This design was run with modified .lib files in place of the original ASAP7 PDK's. Gate delays, capacitances and power were changed (see the excerpt below), so these are not the results of the original ASAP7. The PDK's .lef, .gds and wire RC files are unchanged.

### config.mk
export PLATFORM = asap7
export DESIGN_NAME = imem_fetch_seq_flat
export DESIGN_NICKNAME = d
export VERILOG_FILES = /design/src/rtl/fetch_defs.sv /design/src/rtl/imem_fetch_seq_if.sv /design/src/rtl/fetch_out_stage.sv /design/src/rtl/imem_fetch_seq.sv /design/src/flat_wrapper.sv
export SDC_FILE = /design/constraint.sdc
export NUM_CORES = 1
export LEC_CHECK = 0
export ABC_CLOCK_PERIOD_IN_PS = 549
export BUFFER_PORTS_ARGS = -buffer_cell BUFx2_ASAP7_75t_R
export CAP_MARGIN = 10
export CORE_ASPECT_RATIO = 1.25
export CORE_MARGIN = 1
export CORE_UTILIZATION = 40
export CORNER = WC
export DETAILED_ROUTE_END_ITERATION = 7
export GPL_ROUTABILITY_DRIVEN = 0
export MAX_ROUTING_LAYER = M5
export PLACE_DENSITY = 0.77
export SLEW_MARGIN = 15
export SYNTH_ARGS = -nofsm -noshare
export SYNTH_HDL_FRONTEND = slang
export SYNTH_SLANG_ARGS = --single-unit
export WC_NLDM_LIB_FILES = /design/modified/asap7sc7p5t_AO_RVT_SS_nldm_211120.lib /design/modified/asap7sc7p5t_INVBUF_RVT_SS_nldm_220122.lib /design/modified/asap7sc7p5t_OA_RVT_SS_nldm_211120.lib /design/modified/asap7sc7p5t_SIMPLE_RVT_SS_nldm_211120.lib /design/modified/asap7sc7p5t_SEQ_RVT_SS_nldm_220123.lib
### constraint.sdc
# times in ps, capacitances in fF
create_clock -name clk -period 549 [get_ports clk]
set_clock_uncertainty 20 [all_clocks]
set_input_delay 109.8 -clock clk [delete_from_list [all_inputs] [get_ports clk]]
set_output_delay 109.8 -clock clk [all_outputs]
set_load 5 [all_outputs]
### src/rtl/fetch_defs.sv
// Shared definitions for the instruction-fetch sequencer: FSM state encoding and default widths.
package fetch_defs;

  typedef enum logic [1:0] {
    IDLE   = 2'd0,
    RUN    = 2'd1,
    HALTED = 2'd2,
    FAULT  = 2'd3
  } fetch_state_e;

  localparam int unsigned DEF_ADDR_W    = 8;
  localparam int unsigned DEF_INSTR_W   = 8;
  localparam int unsigned DEF_MEM_DEPTH = 32;
  localparam int unsigned PERF_W        = 16;

endpackage

### src/rtl/imem_fetch_seq_if.sv
// Memory bus plus decoder-side valid/ready handshake of the fetch sequencer.
interface imem_fetch_seq_if
  import fetch_defs::*;
#(
  parameter int unsigned ADDR_W  = DEF_ADDR_W,
  parameter int unsigned INSTR_W = DEF_INSTR_W
);
  logic [ADDR_W-1:0]  imem_addr;
  logic               imem_clear;
  logic [INSTR_W-1:0] imem_instr;
  logic               out_valid;
  logic               out_ready;
  logic [INSTR_W-1:0] out_instr;
  logic [ADDR_W-1:0]  out_pc;

  modport master (
    output imem_addr, imem_clear, out_valid, out_instr, out_pc,
    input  imem_instr, out_ready
  );

  modport slave (
    input  imem_addr, imem_clear, out_valid, out_instr, out_pc,
    output imem_instr, out_ready
  );
endinterface

### src/rtl/fetch_out_stage.sv
// One-deep valid/ready holding register for fetched words; flush beats load beats accept.
module fetch_out_stage
  import fetch_defs::*;
#(
  parameter int unsigned ADDR_W  = DEF_ADDR_W,
  parameter int unsigned INSTR_W = DEF_INSTR_W
) (
  input  logic               clk,
  input  logic               clear_n,
  input  logic               load_i,
  input  logic               flush_i,
  input  logic               accept_i,
  input  logic [INSTR_W-1:0] instr_i,
  input  logic [ADDR_W-1:0]  pc_i,
  output logic               valid_o,
  output logic [INSTR_W-1:0] instr_o,
  output logic [ADDR_W-1:0]  pc_o
);

  logic               valid_q, valid_d;
  logic [INSTR_W-1:0] instr_q, instr_d;
  logic [ADDR_W-1:0]  pc_q, pc_d;

  // NOTE: every output of this block gets a default first, so no path leaves a value unassigned and no latch is inferred.
  always_comb begin
    valid_d = valid_q;
    instr_d = instr_q;
    pc_d    = pc_q;
    if (flush_i) begin
      valid_d = 1'b0;
    end else if (load_i) begin
      valid_d = 1'b1;
      instr_d = instr_i;
      pc_d    = pc_i;
    end else if (accept_i && valid_q) begin
      valid_d = 1'b0;
    end
  end

  // NOTE: state registers use non-blocking assignments so every flop samples pre-edge values.
  // NOTE: the data registers are reset as well, so out_instr/out_pc read zero after reset.
  always_ff @(posedge clk or negedge clear_n) begin
    if (!clear_n) begin
      valid_q <= 1'b0;
      instr_q <= '0;
      pc_q    <= '0;
    end else begin
      valid_q <= valid_d;
      instr_q <= instr_d;
      pc_q    <= pc_d;
    end
  end

  assign valid_o = valid_q;
  assign instr_o = instr_q;
  assign pc_o    = pc_q;

endmodule

### src/rtl/imem_fetch_seq.sv
// Fetch sequencer: owns the PC, drives the instruction memory and feeds a one-deep output stage.
// Optional performance counters are enabled with the IMEM_FETCH_PERF_EN macro.
module imem_fetch_seq
  import fetch_defs::*;
#(
  parameter int unsigned ADDR_W    = DEF_ADDR_W,
  parameter int unsigned INSTR_W   = DEF_INSTR_W,
  parameter int unsigned MEM_DEPTH = DEF_MEM_DEPTH,
  parameter int unsigned RESET_PC  = 0
) (
  input  logic               clk,
  input  logic               clear_n,
  input  logic               start,
  input  logic               halt_req,
  input  logic               redirect_valid,
  input  logic [ADDR_W-1:0]  redirect_addr,
  imem_fetch_seq_if.master   bus,
  output logic               busy,
  output logic               halted,
  output logic               fault
`ifdef IMEM_FETCH_PERF_EN
  , output logic [PERF_W-1:0] fetch_count
  , output logic [PERF_W-1:0] stall_count
`endif
);

  fetch_state_e      state_q, state_d;
  logic [ADDR_W-1:0] pc_q, pc_d;
  logic              load, flush, out_valid, in_range;

  assign in_range = 32'(pc_q) < MEM_DEPTH;

  always_comb begin
    state_d = state_q;
    pc_d    = pc_q;
    load    = 1'b0;
    flush   = 1'b0;
    case (state_q)
      IDLE, HALTED: begin
        if (redirect_valid) pc_d = redirect_addr;
        if (start) state_d = RUN;
      end
      RUN: begin
        if (halt_req) begin
          state_d = HALTED;
          flush   = 1'b1;
        end else if (redirect_valid) begin
          pc_d  = redirect_addr;
          flush = 1'b1;
        end else if (!in_range) begin
          // The faulting PC stays on imem_addr; a held word may still drain.
          state_d = FAULT;
        end else if (!out_valid || bus.out_ready) begin
          load = 1'b1;
          pc_d = pc_q + ADDR_W'(1);
        end
      end
      default: ;
    endcase
  end

  always_ff @(posedge clk or negedge clear_n) begin
    if (!clear_n) begin
      state_q <= IDLE;
      pc_q    <= ADDR_W'(RESET_PC);
    end else begin
      state_q <= state_d;
      pc_q    <= pc_d;
    end
  end

  fetch_out_stage #(
    .ADDR_W  (ADDR_W),
    .INSTR_W (INSTR_W)
  ) u_out_stage (
    .clk      (clk),
    .clear_n  (clear_n),
    .load_i   (load),
    .flush_i  (flush),
    .accept_i (bus.out_ready),
    .instr_i  (bus.imem_instr),
    .pc_i     (pc_q),
    .valid_o  (out_valid),
    .instr_o  (bus.out_instr),
    .pc_o     (bus.out_pc)
  );

  assign bus.out_valid  = out_valid;
  assign bus.imem_addr  = pc_q;
  assign bus.imem_clear = (state_q != RUN);
  assign busy           = (state_q == RUN);
  assign halted         = (state_q == HALTED);
  assign fault          = (state_q == FAULT);

`ifdef IMEM_FETCH_PERF_EN
  logic [PERF_W-1:0] fetch_cnt_q, stall_cnt_q;
  logic              stall_cycle;

  assign stall_cycle = (state_q == RUN) && out_valid && !bus.out_ready;

  // Both counters saturate rather than wrap.
  always_ff @(posedge clk or negedge clear_n) begin
    if (!clear_n) begin
      fetch_cnt_q <= '0;
      stall_cnt_q <= '0;
    end else begin
      if (load && (fetch_cnt_q != '1))        fetch_cnt_q <= fetch_cnt_q + PERF_W'(1);
      if (stall_cycle && (stall_cnt_q != '1)) stall_cnt_q <= stall_cnt_q + PERF_W'(1);
    end
  end

  assign fetch_count = fetch_cnt_q;
  assign stall_count = stall_cnt_q;
`endif

endmodule

### src/flat_wrapper.sv
// flat-port wrapper written by rule: the top's interface ports become plain ports
module imem_fetch_seq_flat import fetch_defs::*;
#(
  parameter int unsigned ADDR_W    = DEF_ADDR_W,
  parameter int unsigned INSTR_W   = DEF_INSTR_W,
  parameter int unsigned MEM_DEPTH = DEF_MEM_DEPTH,
  parameter int unsigned RESET_PC  = 0
)
  (clk, clear_n, start, halt_req, redirect_valid, redirect_addr, busy, halted, fault, bus_imem_addr, bus_imem_clear, bus_out_valid, bus_out_instr, bus_out_pc, bus_imem_instr, bus_out_ready);
  imem_fetch_seq_if #(.ADDR_W(ADDR_W), .INSTR_W(INSTR_W)) bus_i ();
  input  logic clk;
  input  logic clear_n;
  input  logic start;
  input  logic halt_req;
  input  logic redirect_valid;
  input  logic [ADDR_W-1:0] redirect_addr;
  output logic busy;
  output logic halted;
  output logic fault;
  output wire logic [$bits(bus_i.imem_addr)-1:0] bus_imem_addr;
  output wire logic [$bits(bus_i.imem_clear)-1:0] bus_imem_clear;
  output wire logic [$bits(bus_i.out_valid)-1:0] bus_out_valid;
  output wire logic [$bits(bus_i.out_instr)-1:0] bus_out_instr;
  output wire logic [$bits(bus_i.out_pc)-1:0] bus_out_pc;
  input wire logic [$bits(bus_i.imem_instr)-1:0] bus_imem_instr;
  input wire logic [$bits(bus_i.out_ready)-1:0] bus_out_ready;
  assign bus_imem_addr = bus_i.imem_addr;
  assign bus_imem_clear = bus_i.imem_clear;
  assign bus_out_valid = bus_i.out_valid;
  assign bus_out_instr = bus_i.out_instr;
  assign bus_out_pc = bus_i.out_pc;
  assign bus_i.imem_instr = bus_imem_instr;
  assign bus_i.out_ready = bus_out_ready;
  imem_fetch_seq #(.ADDR_W(ADDR_W), .INSTR_W(INSTR_W), .MEM_DEPTH(MEM_DEPTH), .RESET_PC(RESET_PC)) u_core (.clk(clk), .clear_n(clear_n), .start(start), .halt_req(halt_req), .redirect_valid(redirect_valid), .redirect_addr(redirect_addr), .bus(bus_i), .busy(busy), .halted(halted), .fault(fault));
endmodule
### asap7_excerpts/config.mk
# Some lines of asap7/config.mk
# A value set with ?= is a default, which the design's own settings replace.
export DONT_USE_CELLS          = *x1p*_ASAP7* *xp*_ASAP7*
export DONT_USE_CELLS          += SDF* ICG*
export IO_PLACER_H             ?= M4
export IO_PLACER_V             ?= M5
export MIN_ROUTING_LAYER       ?= M2
export MIN_CLK_ROUTING_LAYER   ?= M4
export MAX_ROUTING_LAYER       ?= M7
### asap7_excerpts/tech.lef
# Some lines of asap7/lef/asap7_tech_1x_201209.lef
LAYER M2
  TYPE ROUTING ;
  DIRECTION HORIZONTAL ;
  WIDTH 0.018 ;
  PITCH 0.045 0.036 ;
END M2
LAYER M3
  TYPE ROUTING ;
  DIRECTION VERTICAL ;
  PITCH 0.036 ;
  WIDTH 0.018 ;
END M3
LAYER M4
  TYPE ROUTING ;
  DIRECTION HORIZONTAL ;
  PITCH 0.048 ;
  WIDTH 0.024 ;
END M4
LAYER M5
  TYPE ROUTING ;
  DIRECTION VERTICAL ;
  PITCH 0.048 ;
  WIDTH 0.024 ;
END M5
LAYER M6
  TYPE ROUTING ;
  DIRECTION HORIZONTAL ;
  PITCH 0.064 ;
  WIDTH 0.032 ;
END M6
LAYER M7
  TYPE ROUTING ;
  DIRECTION VERTICAL ;
  PITCH 0.064 ;
  WIDTH 0.032 ;
  TYPE ROUTING ;
  DIRECTION VERTICAL ;
END M7
# Some lines of asap7/lef/asap7sc7p5t_28_R_1x_220121a.lef
SITE asap7sc7p5t
  CLASS CORE ;
  SIZE 0.054 BY 0.270 ;
END asap7sc7p5t
### asap7_excerpts/setRC.tcl
# Some lines of asap7/setRC.tcl
# Resistance in kohm and capacitance in fF, per um of wire. Final timing uses extracted values instead.
set_layer_rc -layer M2 -resistance 4.62311E-02 -capacitance 1.84542E-01
set_layer_rc -layer M3 -resistance 3.63251E-02 -capacitance 1.53955E-01
set_layer_rc -layer M4 -resistance 2.03083E-02 -capacitance 1.89434E-01
set_layer_rc -layer M5 -resistance 1.93005E-02 -capacitance 1.71593E-01
set_layer_rc -layer M6 -resistance 1.18619E-02 -capacitance 1.76146E-01
set_layer_rc -layer M7 -resistance 1.25311E-02 -capacitance 1.47030E-01
set_wire_rc -signal -resistance 3.23151E-02 -capacitance 1.73323E-01
set_wire_rc -clock -resistance 5.13971E-02 -capacitance 1.44549E-01
### asap7_excerpts/modified/cells.lib
/* modified .lib (not the original values) */
/* Excerpt of the modified library that the flow read. Cells: for some kinds of gate, the type with
   the most instances after synthesis of the first run. It also covers part of the worst setup path
   after layout of the first run. Delay tables are given for some arcs of that path, cut to the rows
   and columns near its slews and loads. Further tables are examples, with their first few index
   points only. Units and nominal conditions, the same in each file, are given once. Everything else
   is left out. */
/* /design/modified/asap7sc7p5t_AO_RVT_SS_nldm_211120.lib (modified) */
library (asap7sc7p5t_AO_RVT_SS_nldm_211120) {
  delay_model : table_lookup;
  capacitive_load_unit (1,ff);
  leakage_power_unit : "1pW";
  time_unit : "1ps";
  voltage_unit : "1V";
  input_threshold_pct_fall : 50;
  input_threshold_pct_rise : 50;
  nom_voltage : 0.63;
  output_threshold_pct_fall : 50;
  output_threshold_pct_rise : 50;
  slew_lower_threshold_pct_fall : 10;
  slew_lower_threshold_pct_rise : 10;
  slew_upper_threshold_pct_fall : 90;
  slew_upper_threshold_pct_rise : 90;
  lu_table_template (delay_template_7x7_x1) {
    variable_1 : input_net_transition;
    variable_2 : total_output_net_capacitance;
  }
  cell (AOI21x1_ASAP7_75t_R) {
    area : 0.11664;
    leakage_power () {
      value : 2405.66;
    }
    pin (Y) {
      direction : output;
      function : "(!A1 * !B) + (!A2 * !B)";
      timing () {
        related_pin : "A1";
        timing_sense : negative_unate;
        timing_type : combinational;
        cell_rise (delay_template_7x7_x1) {
          index_1 ("5, 10, 20");
          index_2 ("0.36, 0.72");
          values ( \
            "13.0081, 15.6629", \
            "14.2921, 16.9663", \
            "16.7221, 19.5268" \
          );
        }
      }
    }
    pin (A1) {
      direction : input;
      capacitance : 0.802971;
    }
    pin (A2) {
      direction : input;
      capacitance : 0.690575;
    }
    pin (B) {
      direction : input;
      capacitance : 0.831753;
    }
  }
}
/* /design/modified/asap7sc7p5t_INVBUF_RVT_SS_nldm_220122.lib (modified) */
library (asap7sc7p5t_INVBUF_RVT_SS_nldm_211120) {
  lu_table_template (delay_template_7x7_x1) {
    variable_1 : input_net_transition;
    variable_2 : total_output_net_capacitance;
  }
  cell (BUFx6f_ASAP7_75t_R) {
    area : 0.1458;
    leakage_power () {
      value : 5770.86;
    }
    pin (Y) {
      direction : output;
      function : "A";
      timing () {
        related_pin : "A";
        timing_sense : positive_unate;
        timing_type : combinational;
        cell_rise (delay_template_7x7_x1) {
          index_1 ("10, 20, 40");
          index_2 ("2.88, 5.76");
          values ( \
            "28.9417, 33.9111", \
            "33.6565, 38.502", \
            "42.1563, 46.971" \
          );
        }
        cell_fall (delay_template_7x7_x1) {
          index_1 ("40, 80");
          index_2 ("2.88, 5.76");
          values ( \
            "46.0386, 50.4341", \
            "59.1087, 63.8347" \
          );
        }
      }
    }
    pin (A) {
      direction : input;
      capacitance : 0.873007;
    }
  }
  cell (INVx1_ASAP7_75t_R) {
    area : 0.04374;
    leakage_power () {
      value : 940.52;
    }
    pin (Y) {
      direction : output;
      function : "!A";
    }
    pin (A) {
      direction : input;
      capacitance : 0.410924;
    }
  }
  cell (INVx2_ASAP7_75t_R) {
    area : 0.05832;
    pin (Y) {
      direction : output;
      function : "!A";
      timing () {
        related_pin : "A";
        timing_sense : negative_unate;
        timing_type : combinational;
        cell_rise (delay_template_7x7_x1) {
          index_1 ("10, 20, 40, 80");
          index_2 ("1.44, 2.88, 5.76");
          values ( \
            "14.4453, 20.7248, 32.9802", \
            "19.0476, 25.5931, 37.8427", \
            "25.217, 34.3766, 47.7371", \
            "33.3132, 46.0031, 64.8162" \
          );
        }
      }
    }
    pin (A) {
      direction : input;
      capacitance : 0.787646;
    }
  }
  cell (INVx6_ASAP7_75t_R) {
    area : 0.11664;
    pin (Y) {
      direction : output;
      function : "!A";
      timing () {
        related_pin : "A";
        timing_sense : negative_unate;
        timing_type : combinational;
        cell_rise (delay_template_7x7_x1) {
          index_1 ("5, 10, 20");
          index_2 ("5.76, 11.52");
          values ( \
            "14.5018, 22.7629", \
            "16.9079, 25.1967", \
            "21.6756, 29.9001" \
          );
        }
      }
    }
    pin (A) {
      direction : input;
      capacitance : 2.29466;
    }
  }
}
/* /design/modified/asap7sc7p5t_OA_RVT_SS_nldm_211120.lib (modified) */
library (asap7sc7p5t_OA_RVT_SS_nldm_211120) {
  lu_table_template (delay_template_7x7_x1) {
    variable_1 : input_net_transition;
    variable_2 : total_output_net_capacitance;
  }
  power_lut_template (power_template_7x7_x1) {
    variable_1 : input_transition_time;
    variable_2 : total_output_net_capacitance;
  }
  cell (OA21x2_ASAP7_75t_R) {
    area : 0.10206;
    leakage_power () {
      value : 2745.25;
    }
    pin (Y) {
      direction : output;
      function : "(A1 * B) + (A2 * B)";
      timing () {
        related_pin : "A1";
        timing_sense : positive_unate;
        timing_type : combinational;
        cell_rise (delay_template_7x7_x1) {
          index_1 ("5, 10");
          index_2 ("1.44, 2.88, 5.76");
          values ( \
            "35.3308, 42.1194, 53.9681", \
            "37.1222, 43.9202, 55.7727" \
          );
        }
      }
      internal_power () {
        related_pin : "B";
        when : "(!A1 * A2)";
        rise_power (power_template_7x7_x1) {
          index_1 ("5, 10");
          index_2 ("1.44, 2.88, 5.76");
          values ( \
            "0.161055, 0.16813, 0.174722", \
            "0.158802, 0.165628, 0.172333" \
          );
        }
      }
    }
    pin (A1) {
      direction : input;
      capacitance : 0.441184;
    }
    pin (A2) {
      direction : input;
      capacitance : 0.466915;
    }
    pin (B) {
      direction : input;
      capacitance : 0.457183;
    }
  }
}
/* /design/modified/asap7sc7p5t_SIMPLE_RVT_SS_nldm_211120.lib (modified) */
library (asap7sc7p5t_SIMPLE_RVT_SS_nldm_211120) {
  lu_table_template (delay_template_7x7_x1) {
    variable_1 : input_net_transition;
    variable_2 : total_output_net_capacitance;
  }
  power_lut_template (power_template_7x7_x1) {
    variable_1 : input_transition_time;
    variable_2 : total_output_net_capacitance;
  }
  cell (AND5x1_ASAP7_75t_R) {
    area : 0.11664;
    leakage_power () {
      value : 2043.35;
    }
    pin (Y) {
      direction : output;
      function : "(A * B * C * D * E)";
      timing () {
        related_pin : "A";
        timing_sense : positive_unate;
        timing_type : combinational;
        cell_rise (delay_template_7x7_x1) {
          index_1 ("5, 10");
          index_2 ("5.76, 11.52");
          values ( \
            "108.705, 157.442", \
            "110.001, 158.76" \
          );
        }
      }
    }
    pin (A) {
      direction : input;
      capacitance : 0.40887;
    }
    pin (B) {
      direction : input;
      capacitance : 0.368123;
    }
    pin (C) {
      direction : input;
      capacitance : 0.366998;
    }
    pin (D) {
      direction : input;
      capacitance : 0.366753;
    }
    pin (E) {
      direction : input;
      capacitance : 0.39907;
    }
  }
  cell (NAND2x2_ASAP7_75t_R) {
    area : 0.1458;
    leakage_power () {
      value : 1652.23;
    }
    pin (Y) {
      direction : output;
      function : "(!A) + (!B)";
      timing () {
        related_pin : "A";
        timing_sense : negative_unate;
        timing_type : combinational;
        cell_fall (delay_template_7x7_x1) {
          index_1 ("5, 10, 20, 40");
          index_2 ("1.44, 2.88");
          values ( \
            "19.0284, 24.9368", \
            "21.9322, 27.8996", \
            "26.6673, 33.0365", \
            "33.2814, 40.9788" \
          );
        }
      }
    }
    pin (A) {
      direction : input;
      capacitance : 1.89869;
    }
    pin (B) {
      direction : input;
      capacitance : 2.02561;
    }
  }
  cell (NOR2x1_ASAP7_75t_R) {
    area : 0.08748;
    leakage_power () {
      value : 1244.33;
    }
    pin (Y) {
      direction : output;
      function : "(!A * !B)";
      timing () {
        related_pin : "A";
        timing_sense : negative_unate;
        timing_type : combinational;
        cell_rise (delay_template_7x7_x1) {
          index_1 ("5, 10, 20");
          index_2 ("0.72, 1.44");
          values ( \
            "25.9371, 34.5863", \
            "28.9728, 37.6862", \
            "34.2281, 43.0065" \
          );
        }
      }
    }
    pin (A) {
      direction : input;
      capacitance : 0.930803;
    }
    pin (B) {
      direction : input;
      capacitance : 0.946097;
    }
  }
  cell (OR3x1_ASAP7_75t_R) {
    area : 0.08748;
    leakage_power () {
      value : 1982.87;
    }
    pin (Y) {
      direction : output;
      function : "(A) + (B) + (C)";
      timing () {
        related_pin : "A";
        timing_sense : positive_unate;
        timing_type : combinational;
        cell_rise (delay_template_7x7_x1) {
          index_1 ("5, 10, 20");
          index_2 ("0.72, 1.44, 2.88");
          values ( \
            "29.2612, 36.6741, 50.8788", \
            "31.9139, 39.3633, 53.6349", \
            "37.2041, 44.614, 58.7234" \
          );
        }
      }
      internal_power () {
        related_pin : "C";
        rise_power (power_template_7x7_x1) {
          index_1 ("5, 10, 20");
          index_2 ("0.72, 1.44");
          values ( \
            "0.0716607, 0.074231", \
            "0.0702283, 0.0727995", \
            "0.0667156, 0.0688798" \
          );
        }
      }
    }
    pin (A) {
      direction : input;
      capacitance : 0.58213;
    }
    pin (B) {
      direction : input;
      capacitance : 0.541557;
    }
    pin (C) {
      direction : input;
      capacitance : 0.542109;
    }
  }
  cell (TIEHIx1_ASAP7_75t_R) {
    area : 0.04374;
    leakage_power () {
      value : 1.33165;
    }
    pin (H) {
      direction : output;
      function : "1";
    }
  }
}
/* /design/modified/asap7sc7p5t_SEQ_RVT_SS_nldm_220123.lib (modified) */
library (asap7sc7p5t_SEQ_RVT_SS_nldm_220123) {
  lu_table_template (delay_template_7x7) {
    variable_1 : input_net_transition;
    variable_2 : total_output_net_capacitance;
  }
  power_lut_template (passive_power_template_7x1) {
    variable_1 : input_transition_time;
  }
  cell (DFFASRHQNx1_ASAP7_75t_R) {
    area : 0.37908;
    leakage_power () {
      value : 5405.93;
    }
    pin (QN) {
      direction : output;
      function : "IQN";
      timing () {
        related_pin : "CLK";
        timing_sense : non_unate;
        timing_type : rising_edge;
        cell_fall (delay_template_7x7) {
          index_1 ("40, 80");
          index_2 ("0.72, 1.44, 2.88, 5.76");
          values ( \
            "132.682, 146.052, 166.376, 195.736", \
            "148.434, 161.856, 182.182, 211.571" \
          );
        }
      }
    }
    pin (CLK) {
      direction : input;
      capacitance : 0.325487;
      internal_power () {
        when : "(!D * !RESETN * !SETN * !QN)";
        rise_power (passive_power_template_7x1) {
          index_1 ("5, 10, 20");
          values ( \
            "0.227127, 0.225445, 0.22278" \
          );
        }
      }
    }
    pin (D) {
      direction : input;
      capacitance : 0.395858;
    }
    pin (RESETN) {
      direction : input;
      capacitance : 0.528019;
    }
    pin (SETN) {
      direction : input;
      capacitance : 0.769807;
    }
    ff (IQN,IQNN) {
      clear : "!SETN";
      clocked_on : "CLK";
      next_state : "!D";
      preset : "!RESETN";
    }
  }
}
# results with the modified .lib
==> Cells and area after synthesis of the first run, for the excerpt's cell types <==
{ "synth_cells_by_type": {"columns": ["lib_cell", "n", "total_area_um2"], "rows": [
  ["INVx1", 30, 1.312],
  ["DFFASRHQNx1", 27, 10.235],
  ["OA21x2", 16, 1.633],
  ["OR3x1", 16, 1.400],
  ["NOR2x1", 7, 0.612],
  ["BUFx6f", 3, 0.437],
  ["AOI21x1", 3, 0.350],
  ["INVx2", 3, 0.175],
  ["NAND2x2", 2, 0.292],
  ["AND5x1", 2, 0.233],
  ["TIEHIx1", 1, 0.044],
  ["other types (18)", 47, 5.511],
  ["all cells", 157, 22.234]
]} }

==> Slew, load and delay along the final worst setup path of the first run <==
With extracted wires. A load is pins plus wire; the timer also models wire resistance, so a delay can differ from the table's value at that load.
{ "layout_launch": {"kind": "flip-flop to output port", "launch_clock_arrival_ps": 91.6} }
{ "layout_path_arcs": {"columns": ["lib_cell", "arc", "edges", "wire_delay_in_ps", "input_slew_ps", "fanout", "load_cap_fF", "arc_delay_ps", "t_out_ps"], "rows": [
  ["DFFASRHQNx1", "CLK to QN", "rise to fall", 0.0, 72.7, 2, 1.93, 165.8, 257.4],
  ["BUFx6f", "A to Y", "fall to fall", 0.1, 72.7, 2, 3.24, 57.2, 314.8],
  ["INVx6", "A to Y", "fall to rise", 0.2, 19.8, 2, 2.92, 17.5, 332.5],
  ["NAND2x2", "A to Y", "rise to fall", 0.2, 16.6, 3, 2.04, 27.6, 360.3],
  ["INVx2", "A to Y", "fall to rise", 0.2, 32.1, 2, 1.96, 25.7, 386.1],
  ["BUFx6f", "A to Y", "rise to rise", 0.1, 30.1, 1, 5.19, 41.6, 427.8]
]} }
{ "layout_capture": {"arrival_ps": 428.3, "required_time_ps": 419.2, "slack_ps": -9.1} }

# results with the modified .lib
==> impl_metrics.env, run 1 <==
export IMPL_hp_class="primary input to flop"
export IMPL_crit_required_ps=419
export IMPL_h_tree_depth=1
export IMPL_rsz0062_at_grt="true"
export IMPL_utilization_pct=58.78
export IMPL_drv_slew=0
export IMPL_path_cells="BUFx6f, INVx6, NAND2x2, INVx2, BUFx6f"
export IMPL_yosysTopAreaCell="DFFASRHQNx1"
export IMPL_via_per_inst=5.740
export IMPL_synth_top_area_share_pct=46.03
export IMPL_clk_pin_slew_ps=75
export IMPL_rows=30
export IMPL_clk_latency_ps=92
export IMPL_crit_top_cell="BUFx6f"
export IMPL_maxCapViolCount=0
export IMPL_cts_made_buffers=3
export IMPL_finalSetupViolCount=3
export IMPL_clock_sinks=27
export IMPL_path_max_fanout=3
export IMPL_syn_to_final_growth_pct=42.23
export IMPL_multi_input_area_um2=9.550
export IMPL_ant_nets=0
export IMPL_dp_cells=297
export IMPL_ir_drop_mv=1.192
export IMPL_dieArea_um2=89.58
export IMPL_worst_slack_ps=-9.130
export IMPL_initial_core_util_pct=41.33
export IMPL_placed_area_um2=29.77
export IMPL_dr_pass1_iters=2
export IMPL_totalWireLength_um=475
export IMPL_antenna_cells=0
export IMPL_vias=1768
export IMPL_stdcell_area_um2=31.62
export IMPL_period_needed_ps=558.1
export IMPL_grtUsageTotal_pct=8.757
export IMPL_hpwl_um=362.5
export IMPL_path_buf_inv=4
export IMPL_core_area_um2=53.80
export IMPL_start_kind="flop"
export IMPL_whs_ps=8.561
export IMPL_ys_types=29
export IMPL_drive_gt1_share_pct=49.19
export IMPL_drt_iter0_drc=41
export IMPL_io_pins=51
export IMPL_die_h_um=10.34
export IMPL_ys_ff_latch=27
export IMPL_regArea_um2=10.24
export IMPL_synth_seq_area_share_pct=46.03
export IMPL_slowest_stage="DFFASRHQNx1"
export IMPL_layoutNonFillerInstCount=308
export IMPL_synth_avg_cell_area_um2=0.1416
export IMPL_status="finished with violations"
export IMPL_numPortBuffers=50
export IMPL_path_delay_family="flip-flops"
export IMPL_synth_area_um2=22.24
export IMPL_fill_cells=308
export IMPL_finalCritPeriodShare_pct=101.7
export IMPL_grt_pass1_wl_um=780
export IMPL_critPathMaxStageDelay_ps=166
export IMPL_hold_viol=0
export IMPL_arrival_ps=428
export IMPL_dieWidth_um=8.668
export IMPL_drc=0
export IMPL_path_class="flop to output port"
export IMPL_cellPowerDensity_nw_per_um2=6350
export IMPL_grt_pass1_vias=1731
export IMPL_cts_root_buf="BUFx2"
export IMPL_violations="setup timing"
export IMPL_p_leak_nw=467.8
export IMPL_yosys_top_cells_area="DFFASRHQNx1 (46%), OA21x2 (7.3%), OR3x1 (6.3%), INVx1 (5.9%), OA22x2 (5.2%)"
export IMPL_worst_pin_slew_ps=184.2
export IMPL_yosys_warnings=1
export IMPL_nets=271
export IMPL_relSlewSlack_pct=42.44
export IMPL_finalSetupTns_ps=-14.79
export IMPL_grt_max_degree=28
export IMPL_cts_tree="built"
export IMPL_timing_fmax_mhz=1792
export IMPL_wire_per_inst_um=1.542
export IMPL_synth_cells=157
export IMPL_cp_end_kind="output port"
export IMPL_grt_ovfl_total=0
export IMPL_cts_max_path_buffers=2
## placed cells by master (no fill, tap or decap)
cell / count
OR4x2: 1
AO21x1: 3
INVx1: 29
AOI22x1: 1
INVx6: 1
OA211x2: 8
OAI22x1: 3
NOR2x1: 6
AND5x1: 2
OA21x2: 16
AND4x1: 2
NAND2x1: 1
OR3x1: 16
NOR2x2: 2
BUFx6f: 24
OR2x2: 1
OA22x2: 8
NAND2x2: 3
BUFx2: 50
AOI21x1: 3
TIEHIx1: 27
AND2x2: 2
BUFx10: 1
AND3x1: 2
OR4x1: 3
OR5x1: 1
DFFASRHQNx1: 27
AO31x2: 2
INVx2: 3
## synth_stat cells
cell / number
AOI22x1: 1
BUFx6f: 3
INVx1: 30
NAND2x2: 2
DFFASRHQNx1: 27
NAND2x1: 2
AO21x1: 3
NOR2x1: 7
OR4x1: 3
AOI21x1: 3
OA211x2: 8
AND4x1: 2
OR3x1: 16
OR5x1: 1
BUFx3: 3
OAI22x1: 3
AND3x1: 2
AND2x2: 2
OR2x2: 1
OA21x2: 16
AND5x1: 2
OR4x2: 1
BUFx4f: 1
OA22x2: 8
NOR2x2: 1
TIEHIx1: 1
AO31x2: 2
INVx2: 3
BUFx2: 3
## kinds of logic after synthesis
kind of cell	Yosys count	synth area share, %
compound gates	44	24.26
buf+inv	43	11.34
simple gates	42	18.16
flops	27	46.03
other cells	1	0.1967
## routing by layer
metal,up-vias,global-route usage (%),wire [µm]
M1,686,-,-
M2,971,13.80,176
M3,88,14.37,247
M4,23,1.962,32
M5,0,2.427,18
M6,0,-,0
M7,-,-,0
## through the flow
step	setup slack, ps	power, mW
2_1_floorplan	-10.19	0.1350
3_3_place_gp	26.81	0.1725
3_5_place_dp	21.79	0.1730
4_1_cts	-14.57	0.2019
5_1_grt	-28.14	0.2070
6_report	-9.130	0.2008
## area by class of cell
type	instances	area share, %
flip-flops and latches	27	32.37
repair buffers	71	21.90
tie cells	27	3.734
clock buffers	4	1.337
well taps	60	5.533
multi-input cells	86	30.20
inverters	33	4.933
## timing repair
action | in CTS | in global routing
setup endpoints to repair | 5 | 5
setup buffers | 5 | 2
gates resized for setup | 17 | 1
hold buffers | 1 | 0
pin swaps | 1 | 2
endpoints found under the hold margin | 27 | 0
## report_power, final
group / internal, mW / leakage (nW) / total [mW] / switching [mW]
combinational: 0.0553 / 377 / 0.107 / 0.0514
clock: 0.0157 / 7.21 / 0.0267 / 0.0110
sequential: 0.0606 / 83.5 / 0.0670 / 0.00636
## worst reg2reg max path, delay by kind of cell, from the launching register on
kind / cells / stage delay (ps)
AOI/OAI and AO/OA: 1 / 49
and+or+nand+nor: 2 / 151
DFF: 1 / 166
buffers and inverters: 2 / 116
## sequential cells by signal (all words and copies together), names as in the netlist
signal                      flops
u_core.state_q                  2
u_core.u_out_stage.valid_o      1
u_core.u_out_stage.pc_o         8
u_core.bus.imem_addr            8
u_core.u_out_stage.instr_o      8
## worst paths after layout
check                                      startpoint                       endpoint  slack [ps]  depth (start not counted)
max                                 u_core.state_q[0]                           busy          -9                          5
max reg2reg                         u_core.state_q[0]  u_core.u_out_stage.instr_o[2]          19                          5
min in group asynchronous                     clear_n  u_core.u_out_stage.instr_o[0]          25                          2
min                                  redirect_addr[4]        u_core.bus.imem_addr[4]           9                          3
max in group asynchronous                     clear_n        u_core.bus.imem_addr[7]         430                          2
min reg2reg                u_core.u_out_stage.pc_o[7]     u_core.u_out_stage.pc_o[7]         117                          1
No activity file was read; power rests on OpenSTA's default activity.
==> run 2: changes to the inputs <==
BUFFER_PORTS_ARGS = -buffer_cell BUFx3_ASAP7_75t_R   (was -buffer_cell BUFx2_ASAP7_75t_R)
PLACE_DENSITY = 0.76   (was 0.77)
SYNTH_HIERARCHICAL = 1   (was not set)
SYNTH_MINIMUM_KEEP_SIZE = 0   (was not set)
# results with the modified .lib
==> run 2 against run 1 <==
The run now ends clean. Highest routed layer unchanged. Power fell by 26%. Clock power about the same. Global-route usage shrank 0.74 points. Critical endpoint is now fault.
==> impl_metrics.env, run 2 <==
export IMPL_status="finished clean"
export IMPL_yosysTopAreaCell="DFFASRHQNx1"
export IMPL_synth_cells=181
export IMPL_total_power_uw=149.1
export IMPL_dieArea_um2=98.57
export IMPL_io_pins=51
export IMPL_final_common_cell="BUFx3"
export IMPL_grt_pass1_vias=1661
export IMPL_ant_nets=0
export IMPL_drt_iter0_drc=47
export IMPL_path_class="flop to output port"
export IMPL_async_flop_share_pct=100.0
export IMPL_synth_most_common_cell="DFFASRHQNx1"
export IMPL_syn_to_final_growth_pct=27.79
export IMPL_ys_types=33
export IMPL_drive_gt1_share_pct=43.78
export IMPL_arrival_ps=408
export IMPL_fill_cells=337
export IMPL_cts_tree="built"
export IMPL_clk_latency_ps=94
export IMPL_synth_area_um2=25.08
export IMPL_cp_end_kind="output port"
export IMPL_hold_viol=0
export IMPL_dp_cells=299
export IMPL_p_leak_nw=531.4
export IMPL_wire_per_inst_um=1.588
export IMPL_synth_seq_area_share_pct=40.81
export IMPL_relSlewSlack_pct=56.17
export IMPL_rows=32
export IMPL_ys_ff_latch=27
export IMPL_cts_root_buf="BUFx2"
export IMPL_totalWireLength_um=497
export IMPL_clk_pin_slew_ps=81
export IMPL_cellPowerDensity_nw_per_um2=4652
export IMPL_grtUsageTotal_pct=8.016
export IMPL_synthFlopType="DFFASRHQNx1"
export IMPL_ys_top_cells_by_count="DFFASRHQNx1 (27), INVx1 (21), AO21x1 (20)"
export IMPL_period_needed_ps=538.3
export IMPL_vias=1820
export IMPL_rsz0062_at_grt="true"
export IMPL_worst_slack_ps=10.73
export IMPL_cts_max_path_buffers=2
export IMPL_drv_slew=0
export IMPL_placed_area_um2=30.06
export IMPL_grt_ovfl_total=0
export IMPL_clock_sinks=27
export IMPL_dr_pass1_iters=4
export IMPL_nets=272
export IMPL_wl_m2_um=186
export IMPL_yosys_top_cells_area="DFFASRHQNx1 (41%), BUFx6f (8.1%), AO21x1 (7.0%), AND3x1 (6.3%), INVx1 (3.7%)"
export IMPL_stdcell_area_um2=32.05
export IMPL_crit_required_ps=419
export IMPL_synth_top_area_share_pct=40.81
export IMPL_layout_common_cells="BUFx3 (47), DFFASRHQNx1 (27), TIEHIx1 (27), AO21x1 (20), INVx1 (18)"
export IMPL_initial_core_util_pct=41.35
export IMPL_antenna_cells=0
export IMPL_cts_made_buffers=3
export IMPL_core_area_um2=60.65
export IMPL_timing_fmax_mhz=1858
export IMPL_synth_avg_cell_area_um2=0.1386
export IMPL_numPortBuffers=50
export IMPL_worst_pin_slew_ps=140.3
export IMPL_grt_pass1_wl_um=776
export IMPL_drc=0
export IMPL_die_h_um=10.85
export IMPL_start_kind="flop"
export IMPL_finalCritPeriodShare_pct=98.04
export IMPL_layoutNonFillerInstCount=313
export IMPL_via_per_inst=5.815
export IMPL_m3_length_um=253
export IMPL_maxCapViolCount=0
export IMPL_h_tree_depth=1
export IMPL_wl_m4_um=36
export IMPL_hpwl_um=393.7
export IMPL_finalSetupViolCount=0
export IMPL_path_max_fanout=3
export IMPL_hp_class="primary input to flop"
export IMPL_dieWidth_um=9.082
export IMPL_grt_max_degree=28
export IMPL_pre_cts_ws_ps=1.303
export IMPL_yosys_warnings=34
export IMPL_ir_drop_mv=1.455
-- run 2: routing by layer --
metal | vias up | part of all wire (%) | GRT usage (%)
M1 | 700 | - | -
M2 | 979 | 37 | 13.99
M3 | 114 | 51 | 12.20
M4 | 27 | 7.2 | 1.512
M5 | 0 | 4.2 | 2.357
M6 | 0 | 0 | -
M7 | - | 0 | -
-- run 2: through the flow --
stage                     utilization [%]  setup TNS, ps  hold slack (ps)
after floorplan                         -         -280.4            49.41
after global placement              49.57              0            93.44
after detailed placement            49.57              0            98.81
after CTS                           51.11              0            4.587
after global routing                52.84         -4.173            1.066
final                               52.84              0           0.5609
-- run 2: final cells by class --
type | count | area, µm² | share of cell area [%]
sequential | 27 | 10.24 | 31.94
multi-input combinational | 89 | 9.550 | 29.80
timing repair buffer | 67 | 6.853 | 21.38
inverter | 35 | 1.939 | 6.051
tap | 64 | 1.866 | 5.823
tie | 27 | 1.181 | 3.685
clock buffer | 4 | 0.4228 | 1.319
-- run 2: cells by family (layout without fill, tap and decap cells) --
| family | count (synthesis) | in the layout | synth area share, % |
|---|---|---|---|
| flops | 27 | 27 | 40.81 |
| simple gates | 43 | 43 | 16.05 |
| compound gates | 46 | 46 | 21.45 |
| buf+inv | 63 | 106 | 21.34 |
| other cells | 2 | 27 | 0.3488 |
-- run 2: timing repair --
action,CTS,global route
setup endpoints to repair,11,14
hold buffers,2,0
setup buffers,2,6
gates resized for setup,2,6
pin swaps,0,1
hold endpoints to repair,28,0
-- run 2: worst max-delay path, stage by stage (launching register included) --
cell	delay, ps
DFFASRHQNx1	181
BUFx6f	62
NOR2x2	31
BUFx6f	44
-- run 2: worst paths after layout --
path | startpoint | end | slack (ps) | cells past startpoint
worst min register to register | u_core/bus.imem_addr[6] | u_core/bus.imem_addr[6] | 99 | 1
worst min-delay path | redirect_addr[2] | u_core/bus.imem_addr[2] | 0.6 | 3
max in group asynchronous | clear_n | u_core/u_out_stage/pc_o[6] | 453 | 2
min in group asynchronous | clear_n | u_core/u_out_stage/pc_o[5] | 4 | 2
worst max-delay path | u_core/state_q[1] | fault | 11 | 3
worst max register to register | u_core/bus.imem_addr[6] | u_core/u_out_stage/instr_o[3] | 12 | 6
-- run 2: power by group --
group / internal, mW / switching (mW)
combinational: 0.0371 / 0.0326
clock: 0.0156 / 0.0112
sequential: 0.0468 / 0.00517
